===== config.mk =====
export PLATFORM = asap7
export DESIGN_NAME = bcd_updown_counter
export DESIGN_NICKNAME = d
export VERILOG_FILES = /design/src/rtl/bcd_pkg.sv /design/src/rtl/bcd_digit.sv /design/src/rtl/bcd_updown_counter.sv
export SDC_FILE = /design/constraint.sdc
export NUM_CORES = 1
export LEC_CHECK = 0
export BUFFER_PORTS_ARGS = -buffer_cell BUFx2_ASAP7_75t_R
export CAP_MARGIN = 30
export CELL_PAD_IN_SITES_DETAIL_PLACEMENT = 1
export CELL_PAD_IN_SITES_GLOBAL_PLACEMENT = 1
export CORE_ASPECT_RATIO = 1.4
export CORE_UTILIZATION = 47
export CORNER = WC
export CTS_BUF_LIST = BUFx2_ASAP7_75t_R
export DETAILED_ROUTE_END_ITERATION = 8
export PLACE_DENSITY_LB_ADDON = 0.1
export RECOVER_POWER = 25
export SYNTH_ARGS = -nofsm -noshare
export SYNTH_HDL_FRONTEND = slang
export SYNTH_SLANG_ARGS = --single-unit

===== constraint.sdc =====
# times in ps, capacitances in fF
create_clock -name Clk -period 770 [get_ports Clk]
set_input_delay 77 -clock Clk [delete_from_list [all_inputs] [get_ports Clk]]
set_output_delay 77 -clock Clk [all_outputs]
set_load 3 [all_outputs]

===== src/rtl/bcd_pkg.sv =====
// Shared BCD digit type and digit limits for the BCD up/down counter.
package bcd_pkg;
  localparam logic [3:0] BCD_MAX = 4'd9;
  localparam logic [3:0] BCD_MIN = 4'd0;
  typedef logic [3:0] bcd_digit_t;
endpackage


===== src/rtl/bcd_digit.sv =====
// One BCD digit (0..9) with synchronous load; advances on the edge where step and cin are both high.
// cout is combinational from q and up, so carry/borrow ripples through a chain within one cycle.
module bcd_digit
  import bcd_pkg::*;
(
  input  logic       Clk,
  input  logic       RST,
  input  logic       load,
  input  bcd_digit_t load_val,
  input  logic       step,
  input  logic       up,
  input  logic       cin,
  output bcd_digit_t q,
  output logic       cout
);

  always_ff @(posedge Clk) begin
    if (RST) begin
      q <= BCD_MIN;
    end else if (load) begin
      // Non-BCD load values are squashed so q never leaves 0..9.
      q <= (load_val > BCD_MAX) ? BCD_MIN : load_val;
    end else if (step && cin) begin
      if (up) q <= (q == BCD_MAX) ? BCD_MIN : q + 4'd1;
      else    q <= (q == BCD_MIN) ? BCD_MAX : q - 4'd1;
    end
  end

  assign cout = up ? (q == BCD_MAX) : (q == BCD_MIN);

endmodule


===== src/rtl/bcd_updown_counter.sv =====
// Multi-digit BCD up/down counter with tick prescaler, load, and wrap/saturate limits.
// COUNT/STEP/TC update on the stepping edge (1 edge); EN=0 freezes prescaler and count.
module bcd_updown_counter
  import bcd_pkg::*;
#(
  parameter int NUM_DIGITS = 2,
  parameter int PRESCALE   = 1,
  parameter bit WRAP       = 1'b1
) (
  input  logic                    Clk,
  input  logic                    RST,
  input  logic                    EN,
  input  logic                    UP,
  input  logic                    LOAD,
  input  logic [4*NUM_DIGITS-1:0] LOAD_VAL,
  output logic [4*NUM_DIGITS-1:0] COUNT,
  output logic                    STEP,
  output logic                    TC
);

  localparam int PW = (PRESCALE > 1) ? $clog2(PRESCALE) : 1;
  localparam logic [PW-1:0] PRE_LAST = PW'(PRESCALE - 1);

  logic [PW-1:0]         pre;
  logic                  tick;
  logic                  at_limit;
  logic                  do_step;
  logic [NUM_DIGITS-1:0] cin;
  logic [NUM_DIGITS-1:0] cout;

  always_ff @(posedge Clk) begin
    if (RST || LOAD) pre <= '0;
    else if (EN)     pre <= (pre == PRE_LAST) ? '0 : pre + 1'b1;
  end

  assign tick     = EN && !LOAD && (pre == PRE_LAST);
  assign at_limit = &cout;
  // In saturate mode a step at the limit is suppressed but still flagged on TC.
  assign do_step  = tick && (WRAP || !at_limit);

  genvar k;
  generate
    for (k = 0; k < NUM_DIGITS; k++) begin : g_digit
      if (k == 0) begin : g_first
        assign cin[k] = do_step;
      end else begin : g_next
        assign cin[k] = cin[k-1] & cout[k-1];
      end
      bcd_digit u_digit (
        .Clk      (Clk),
        .RST      (RST),
        .load     (LOAD),
        .load_val (LOAD_VAL[4*k +: 4]),
        .step     (do_step),
        .up       (UP),
        .cin      (cin[k]),
        .q        (COUNT[4*k +: 4]),
        .cout     (cout[k])
      );
    end
  endgenerate

  always_ff @(posedge Clk) begin
    if (RST) begin
      STEP <= 1'b0;
      TC   <= 1'b0;
    end else begin
      STEP <= do_step;
      TC   <= tick && at_limit;
    end
  end

endmodule

==> results_dict.tcl, run 1 <==
set metrics [dict create \
    p_leak_nw 184 \
    wl_per_cell_um 1.73 \
    syn-instance-count 125 \
    max_cap_violations 0 \
    p_sw_frac 0.349 \
    relSlewSlack 0.531 \
    min_period_ps 388 \
    gp_congestion 0.491 \
    end_kind "flip-flop" \
    grt_pass1_wl_um 541 \
    n_fill_cell 251 \
    finClkSkew_ps 5.87 \
    core_area_um2 28.8 \
    finalNonFillerCells 185 \
    yosysSeqAreaShare 0.203 \
    drc_errors 0 \
    cts_tree "built" \
    numCtsBuffers 3 \
    wirelength_um 320 \
    finalCritPeriodShare 0.503 \
    grt-ovfl-total 0 \
    start_util 0.498 \
    die_h_um 8.54 \
    post_dp_cell_area_um2 15.9 \
    dp_cells 181 \
    ant_nets 0 \
    avgSynthCellArea_um2 0.115 \
    drive_gt1_frac 0.417 \
    die_x_um 6.67 \
    yosysTopAreaCell "DFFHQNx1" \
    rows 23 \
    cts.path.max_buffers 2 \
    layout_commonest_cell "BUFx2" \
    cts_sinks 10 \
    power.density_mw_per_mm2 2260 \
    grt.total_usage 0.0757 \
    hp-class "in2reg" \
    vias_per_cell 6.28 \
    seq_power_share 0.407 \
    ys_warn_count 1 \
    cp-start-kind "flip-flop" \
    intPower_uw 23.6 \
    synth_top_area_frac 0.203 \
    pwr-share-comb 0.378 \
    diodes 0 \
    rsz0062_at_grt "false" \
    ir_worst_vdd_uv 1530 \
    detailed_place_hpwl_um 253 \
    critPathMaxFanout 10 \
    synthToLayoutAreaGrowth_pct 12.6 \
    ys_types 31 \
    synthTopCellsByArea "DFFHQNx1 (20%), AO21x1 (7.9%), BUFx6f (7.1%), XNOR2x2 (4.5%), AND3x1 (4.3%)" \
    finalCoreUtilization 0.561 \
    report.final.slew_viol_count 0 \
    critPathRequiredTime_ps 811 \
    die_area_um2 57.0 \
    status "finished, final reports clean" \
    tightestPinTransition_ps 150 \
    clock.fmax_mhz 2580 \
    grt_max_degree 16 \
    fin_area_um2 16.2 \
    final-setup-viol-count 0 \
    arrival_ps 429 \
    pwr-share-clk 0.215 \
    power.switching_uw 12.8 \
    insertion_delay_ps 61 \
    dr.pass1.iters 3 \
    mostFrequentLayoutCells "BUFx2 (25), AO21x1 (13), DFFHQNx1 (10), INVx1 (10)" \
    port-buffer-count 22 \
    cts_resized 0 \
    cts_hold_buf 0 \
    setup_tns_ps 0 \
    nNetsFinal 153 \
    critical_path_class "reg2reg" \
    syn-cell-area_um2 14.4 \
    setup_ws_ps 382 \
    ys_ff_latch 10 \
    grt_pass1_vias 1211 \
    finalHoldViolCount 0 \
    dp_slack_ps 371 \
    first_iter_violations 21 \
    ioPinCount 23 \
    vias 1161 \
    cts_setup_buffers 0 \
    cts_max_level 1 \
    clk_pin_slew_ps 30 \
    syn-num-nets 138 \
    cts_root_buf "BUFx2" \
]
## worst max-delay path: stages (launching register included)
cell and delay (ps):
DFFHQNx1 141, AND4x1 81, NAND3x1 29, NAND2x1 36, OR3x1 32, AND4x2 50
## cell usage after synthesis, drive strengths merged
| cell type | count |
|---|---|
| AO32 | 3 |
| NAND2 | 5 |
| AND3 | 7 |
| DFFHQN | 10 |
| AND4 | 9 |
| NOR2 | 4 |
| INV | 16 |
| NAND3 | 1 |
| OA21 | 5 |
| AO21 | 13 |
| XNOR2 | 4 |
| AOI21 | 4 |
| XOR2 | 1 |
| AOI211 | 1 |
| OAI21 | 3 |
| AND2 | 6 |
| OA211 | 5 |
| BUF | 12 |
| OR4 | 3 |
| AND5 | 1 |
| OR2 | 2 |
| NOR3 | 1 |
| OR5 | 1 |
| OR3 | 7 |
| AOI221 | 1 |
## final timing paths
| kind | from | to | slack, ps | cells after the start |
|---|---|---|---|---|
| setup / recovery | g_digit[0].u_digit.q[1] | g_digit[1].u_digit.q[2] | 382 | 5 |
| hold / removal | RST | g_digit[0].u_digit.q[2] | 45 | 2 |
| setup reg to reg | g_digit[0].u_digit.q[1] | g_digit[1].u_digit.q[2] | 382 | 5 |
| hold reg to reg | g_digit[1].u_digit.q[3] | g_digit[1].u_digit.q[3] | 120 | 2 |
## cell type report
| class | instances | area [um^2] | share of cell area |
|---|---|---|---|
| Sequential cell | 10 | 2.92 | 0.180 |
| Clock inverter | 1 | 0.0583 | 0.00360 |
| Tap cell | 46 | 1.34 | 0.0829 |
| Multi-Input combinational cell | 87 | 9.23 | 0.570 |
| Inverter | 16 | 0.816 | 0.0505 |
| Clock buffer | 3 | 0.219 | 0.0135 |
| Timing Repair Buffer | 22 | 1.60 | 0.0991 |
## cell families after synthesis
| kind of cell | after synthesis | synth area share |
|---|---|---|
| AOI/OAI and AO/OA | 35 | 0.263 |
| xor gates and xnor gates | 5 | 0.0558 |
| buffers and inverters | 28 | 0.155 |
| and+or+nand+nor | 47 | 0.324 |
| DFF | 10 | 0.203 |
## routing by layer
| metal | global-route usage | up-vias | wire length, um | part of all wire |
|---|---|---|---|---|
| M3 | 0.171 | 49 | 179 | 0.56 |
| M5 | 0.0383 | 0 | 19 | 0.059 |
| M7 | 0 | - | 0 | 0 |
| M4 | 0.0182 | 15 | 20 | 0.063 |
| M1 | - | 469 | - | - |
| M2 | 0.138 | 628 | 100 | 0.31 |
| M6 | 0 | 0 | 0 | 0 |
## flip-flops by register name, summed over array words and instances (netlist names)
register           flops
STEP                   1
TC                     1
g_digit.u_digit.q      8
## stage by stage
step                power, mW  hold slack [ps]
finish                 0.0365             45.3
global route           0.0378             45.5
CTS                    0.0366             45.0
detailed placement     0.0291              113
global placement       0.0289              112
floorplan              0.0275             72.0
## power groups by stage
| stage | registers [mW] | clock network, mW | logic, mW |
|---|---|---|---|
| floorplan | 0.0140 | 0 | 0.0136 |
| global placement | 0.0153 | 0 | 0.0136 |
| detailed placement | 0.0153 | 0 | 0.0138 |
| CTS | 0.0149 | 0.00789 | 0.0139 |
| global route | 0.0150 | 0.00831 | 0.0145 |
| finish | 0.0149 | 0.00788 | 0.0138 |
Power figures use the tool's default switching activity.
==> run 2, diff against run 1 <==
--- a/config.mk
+++ b/config.mk
@@ -10,7 +10,7 @@
 export CELL_PAD_IN_SITES_DETAIL_PLACEMENT = 1
 export CELL_PAD_IN_SITES_GLOBAL_PLACEMENT = 1
 export CORE_ASPECT_RATIO = 1.4
-export CORE_UTILIZATION = 47
+export CORE_UTILIZATION = 39
 export CORNER = WC
 export CTS_BUF_LIST = BUFx2_ASAP7_75t_R
 export DETAILED_ROUTE_END_ITERATION = 8
==> constraint.sdc (replaced) <==
# times in ps, capacitances in fF
create_clock -name Clk -period 320 [get_ports Clk]
set_input_delay 32 -clock Clk [delete_from_list [all_inputs] [get_ports Clk]]
set_output_delay 32 -clock Clk [all_outputs]
set_load 3 [all_outputs]
==> run 2 against run 1 <==
Die area is 15% higher. Clock-buffer cell count stayed put. Sequential cell count is the same. Utilization is 1.1 points lower. Highest routed layer unchanged. Register-to-register slack got worse by 410 ps. Largest cell class unchanged. Clock skew down 1.6 ps. The flow now finishes with violations (negative setup slack). Worst setup slack got worse by 410 ps. Fmax grew 11%. Global-route usage decreased by 0.10 points. First-iteration DRC count down 43%. Non-clock buffer count increased by 33. Via count up 13%.
==> results_dict.tcl, run 2 (synthesis results as in run 1) <==
set metrics [dict create \
    end_kind "flip-flop" \
    intPower_uw 63.9 \
    arrival_ps 391 \
    dr.pass1.iters 2 \
    reg.largest.list "g_digit.u_digit.q (8), STEP (1), TC (1)" \
    reg2reg_depth 6 \
    status "finished with violations" \
    ant_nets 0 \
    drc_errors 0 \
    critPathRequiredTime_ps 363 \
    finClkSkew_ps 4.31 \
    dp_slack_ps -26.4 \
    ioPinCount 23 \
    grt_pass1_vias 1312 \
    reg2reg_slack_ps -28 \
    finalCoreUtilization 0.550 \
    finalCritPeriodShare 1.09 \
    cts.path.max_buffers 2 \
    cp-start-kind "flip-flop" \
    max_cap_violations 0 \
    critPathMaxFanout 6 \
    setup_ws_ps -27.8 \
    cts_max_level 1 \
    min_path_cells 2 \
    cts_sinks 10 \
    vias_per_cell 5.86 \
    core_area_um2 35.6 \
    clk_pin_slew_ps 37 \
    top_register "g_digit.u_digit.q" \
    seq_power_share 0.341 \
    port-buffer-count 22 \
    pwr-share-comb 0.457 \
    grt.total_usage 0.0747 \
    worst_hold_path.endpoint "g_digit[0].u_digit.q[3]" \
    first_iter_violations 12 \
    largest_reg_flops 8 \
    die_h_um 9.18 \
    hold_start "RST" \
    clock.fmax_mhz 2880 \
    r2r_start "g_digit[0].u_digit.q[3]" \
    start_util 0.403 \
    hp-class "in2reg" \
    insertion_delay_ps 61 \
    cts_root_buf "BUFx2" \
    gp_congestion 0.515 \
    synthToLayoutAreaGrowth_pct 36.4 \
    cts_tree "built" \
    vias 1313 \
    final-setup-viol-count 9 \
    power.total_uw 98.9 \
    diodes 0 \
    ir_worst_vdd_uv 2100 \
    n_fill_cell 298 \
    grt_max_degree 11 \
    die_area_um2 65.5 \
    violations "negative setup slack" \
    grt-ovfl-total 0 \
    min_period_ps 348 \
    wirelength_um 399 \
    setup_tns_ps -165 \
    p_leak_nw 260 \
    grt_pass1_wl_um 614 \
    mostFrequentLayoutCells "BUFx2 (45), AO21x1 (13), DFFHQNx1 (10), INVx1 (8)" \
    wl_per_cell_um 1.78 \
    pwr-share-clk 0.202 \
    numCtsBuffers 3 \
    die_x_um 7.13 \
    hold_ws_ps 3.89 \
    p_sw_frac 0.352 \
    nNetsFinal 186 \
    critical_path_class "reg2reg" \
    power.density_mw_per_mm2 5050 \
    layout_commonest_cell "BUFx2" \
    report.final.slew_viol_count 0 \
    tightestPinTransition_ps 95.0 \
    rows 26 \
    drive_gt1_frac 0.552 \
    rr_endpoint "g_digit[0].u_digit.q[3]" \
    relSlewSlack 0.703 \
    power.switching_uw 34.8 \
    rsz0062_at_grt "true" \
    cts_hold_buf 0 \
    finalHoldViolCount 0 \
    detailed_place_hpwl_um 316 \
]
==> run 2: cell types whose count changed in the layout (fill, tap and decap cells not counted), moves of 2 or more <==
cell,before,now
INVx3,2,5
BUFx6f,0,6
INVx1,10,8
BUFx3,0,6
BUFx2,25,45
==> run 2: metal layers <==
layer	share of wire	global-route usage	wire [um]	up-vias
M7	0	0	0	-
M6	0	0	0	0
M5	0.033	0.0348	13	0
M4	0.048	0.0175	19	11
M3	0.58	0.169	230	44
M2	0.34	0.134	136	724
M1	-	-	-	534
==> run 2: stage by stage <==
| step | cell area (um^2) | instances |
|---|---|---|
| floorplan | 14.4 | 125 |
| global placement | 18.0 | 213 |
| detailed placement | 18.0 | 213 |
| CTS | 18.7 | 219 |
| global route | 19.6 | 224 |
| finish | 19.6 | 224 |
==> run 2: repair_timing <==
item                                    CTS  global route
endpoints found under the setup margin   10            11
setup buffers                             2             5
pin swaps                                 7            11
hold endpoints to repair                  0             0
gates resized for setup                  10            13
==> run 2: how the worst max path moves through the flow <==
stage          slack (ps)               startpoint  cells past startpoint                 endpoint
3_3_place_gp          -20  g_digit[0].u_digit.q[3]                      4  g_digit[1].u_digit.q[2]
6_report              -28  g_digit[0].u_digit.q[3]                      6  g_digit[0].u_digit.q[3]
4_1_cts               -24  g_digit[0].u_digit.q[3]                      5  g_digit[1].u_digit.q[2]
3_5_place_dp          -26  g_digit[0].u_digit.q[3]                      4  g_digit[1].u_digit.q[2]
5_1_grt               -33  g_digit[0].u_digit.q[3]                      6  g_digit[0].u_digit.q[3]
2_1_floorplan         -27  g_digit[0].u_digit.q[2]                      7  g_digit[1].u_digit.q[1]
==> run 2: power by group through the flow <==
stage          combinational (mW)  sequential (mW)  clock [mW]
3_3_place_gp               0.0393           0.0352           0
6_report                   0.0452           0.0337      0.0200
2_1_floorplan              0.0327           0.0336           0
5_1_grt                    0.0470           0.0339      0.0208
4_1_cts                    0.0422           0.0338      0.0199
3_5_place_dp               0.0398           0.0353           0
==> run 2: final cells by class <==
cell class | count | area [um^2] | area share
Inverter | 16 | 0.889 | 0.0454
Clock buffer | 3 | 0.219 | 0.0112
Tap cell | 52 | 1.52 | 0.0773
Timing Repair Buffer | 55 | 4.58 | 0.233
Sequential cell | 10 | 2.92 | 0.149
Multi-Input combinational cell | 87 | 9.43 | 0.481
Clock inverter | 1 | 0.0583 | 0.00297
==> run 2: worst max-delay path, stage by stage (launching register included) <==
cell      delay (ps)
DFFHQNx1         117
BUFx3             47
INVx3             14
OR4x1             51
OA21x2            29
OA211x2           49
AOI221x1          23
==> run 3, diff against run 2 <==
--- a/config.mk
+++ b/config.mk
@@ -10,7 +10,7 @@
 export CELL_PAD_IN_SITES_DETAIL_PLACEMENT = 1
 export CELL_PAD_IN_SITES_GLOBAL_PLACEMENT = 1
 export CORE_ASPECT_RATIO = 1.4
-export CORE_UTILIZATION = 39
+export CORE_UTILIZATION = 43
 export CORNER = WC
 export CTS_BUF_LIST = BUFx2_ASAP7_75t_R
 export DETAILED_ROUTE_END_ITERATION = 8
==> constraint.sdc (replaced) <==
# times in ps, capacitances in fF
create_clock -name Clk -period 368 [get_ports Clk]
set_input_delay 36.8 -clock Clk [delete_from_list [all_inputs] [get_ports Clk]]
set_output_delay 36.8 -clock Clk [all_outputs]
set_load 3 [all_outputs]
==> run 3 against run 2 <==
Worst setup slack better by 43 ps. Combinational power down 30%. Register-to-register slack improved by 46 ps. Clock power decreased by 17%. Wire length fell by 15%. Highest routed layer unchanged. The flow now finishes without violations.
==> results_dict.tcl, run 3 (synthesis results as in run 1) <==
set metrics [dict create \
    status "finished, final reports clean" \
    insertion_delay_ps 60 \
    wl_per_cell_um 1.70 \
    ant_nets 0 \
    die_area_um2 60.9 \
    rsz0062_at_grt "false" \
    finalCritPeriodShare 0.958 \
    finalCoreUtilization 0.524 \
    die_x_um 6.89 \
    mostFrequentLayoutCells "BUFx2 (37), AO21x1 (13), DFFHQNx1 (10), INVx1 (10)" \
    tightestPinTransition_ps 103 \
    grt_max_degree 13 \
    path_common_cell "BUFx2" \
    hold_ws_ps 6.56 \
    rows 25 \
    final-setup-viol-count 0 \
    finalHoldViolCount 0 \
    setup_tns_ps 0 \
    relSlewSlack 0.677 \
    power.density_mw_per_mm2 4560 \
    cts_sinks 10 \
    arrival_ps 316 \
    max_cap_violations 0 \
    cts_setup_buffers 0 \
    ir_worst_vdd_uv 1470 \
    cts_resized 0 \
    grt-ovfl-total 0 \
    cts_hold_buf 0 \
    wirelength_um 341 \
    port-buffer-count 22 \
    max_stage_delay_ps 97 \
    cts_root_buf "BUFx2" \
    min_period_ps 352 \
    cts.path.max_buffers 2 \
    top_register "g_digit.u_digit.q" \
    numCtsBuffers 3 \
    layout_commonest_cell "BUFx2" \
    detailed_place_hpwl_um 292 \
    finClkSkew_ps 4.83 \
    drive_gt1_frac 0.464 \
    end_kind "output pin" \
    dp_cells 197 \
    finalNonFillerCells 201 \
    clk_pin_slew_ps 32 \
    diodes 0 \
    vias_per_cell 6.05 \
    cts_tree "built" \
    die_h_um 8.84 \
    core_area_um2 32.8 \
    nNetsFinal 165 \
    slowest_stage "DFFHQNx1" \
    grt_pass1_wl_um 568 \
    largest_reg_flops 8 \
    hp-class "in2reg" \
    p_leak_nw 198 \
    report.final.slew_viol_count 0 \
    grt.total_usage 0.0720 \
    synthToLayoutAreaGrowth_pct 19.5 \
    drc_errors 0 \
    grt_pass1_vias 1324 \
    reg.largest.list "g_digit.u_digit.q (8), STEP (1), TC (1)" \
    ioPinCount 23 \
    critPathRequiredTime_ps 331 \
    cts_max_level 1 \
    vias 1216 \
    critical_path_class "reg2out" \
    start_util 0.438 \
    cp-start-kind "flip-flop" \
    first_iter_violations 15 \
    crit_chain "BUFx2 -> INVx1 -> BUFx2 -> BUFx2" \
    gp_congestion 0.525 \
    clock.fmax_mhz 2840 \
    critPathMaxFanout 5 \
    dr.pass1.iters 2 \
]
-- run 3: critical path, delay by kind of cell, from the launching register on --
| kind | cells | cell delay, ps |
|---|---|---|
| buffers and inverters | 4 | 160 |
| DFF | 1 | 97 |
-- run 3: layout make-up --
cell class                      count  area, um^2
Sequential cell                    10        2.92
Fill cell                         270        15.6
Clock buffer                        3       0.219
Timing Repair Buffer               34        2.48
Tap cell                           50        1.46
Clock inverter                      1      0.0583
Multi-Input combinational cell     87        9.23
Inverter                           16       0.816
-- run 3: final timing paths --
path	start	to	slack, ps	cells after the start
setup / recovery	g_digit[0].u_digit.q[2]	COUNT[2]	16	4
hold / removal	RST	g_digit[0].u_digit.q[2]	7	2
setup reg to reg	g_digit[0].u_digit.q[0]	TC	19	5
hold reg to reg	g_digit[1].u_digit.q[3]	g_digit[1].u_digit.q[3]	121	2
-- run 3: metrics by stage --
| step | worst slack [ps] | power (mW) | instance area (um^2) |
|---|---|---|---|
| finish | 15.5 | 0.0783 | 17.2 |
| global placement | 27.4 | 0.0621 | 16.9 |
| floorplan | 19.3 | 0.0574 | 14.4 |
| CTS | 14.7 | 0.0784 | 17.2 |
| global route | 5.74 | 0.0811 | 17.2 |
| detailed placement | 16.6 | 0.0626 | 16.9 |
-- run 3: power by group --
group,leakage [nW],switching [mW],internal (mW)
registers,27.1,0.00256,0.0273
clock network,3.54,0.00956,0.00706
logic,167,0.0154,0.0162
-- run 3: layer usage --
metal | share of wire | vias to the layer above | wire, um | global-route usage
M3 | 0.59 | 62 | 200 | 0.182
M1 | - | 493 | - | -
M7 | 0 | - | 0 | 0
M2 | 0.31 | 648 | 107 | 0.119
M5 | 0.035 | 0 | 12 | 0.0256
M4 | 0.059 | 13 | 20 | 0.0154
M6 | 0 | 0 | 0 | 0
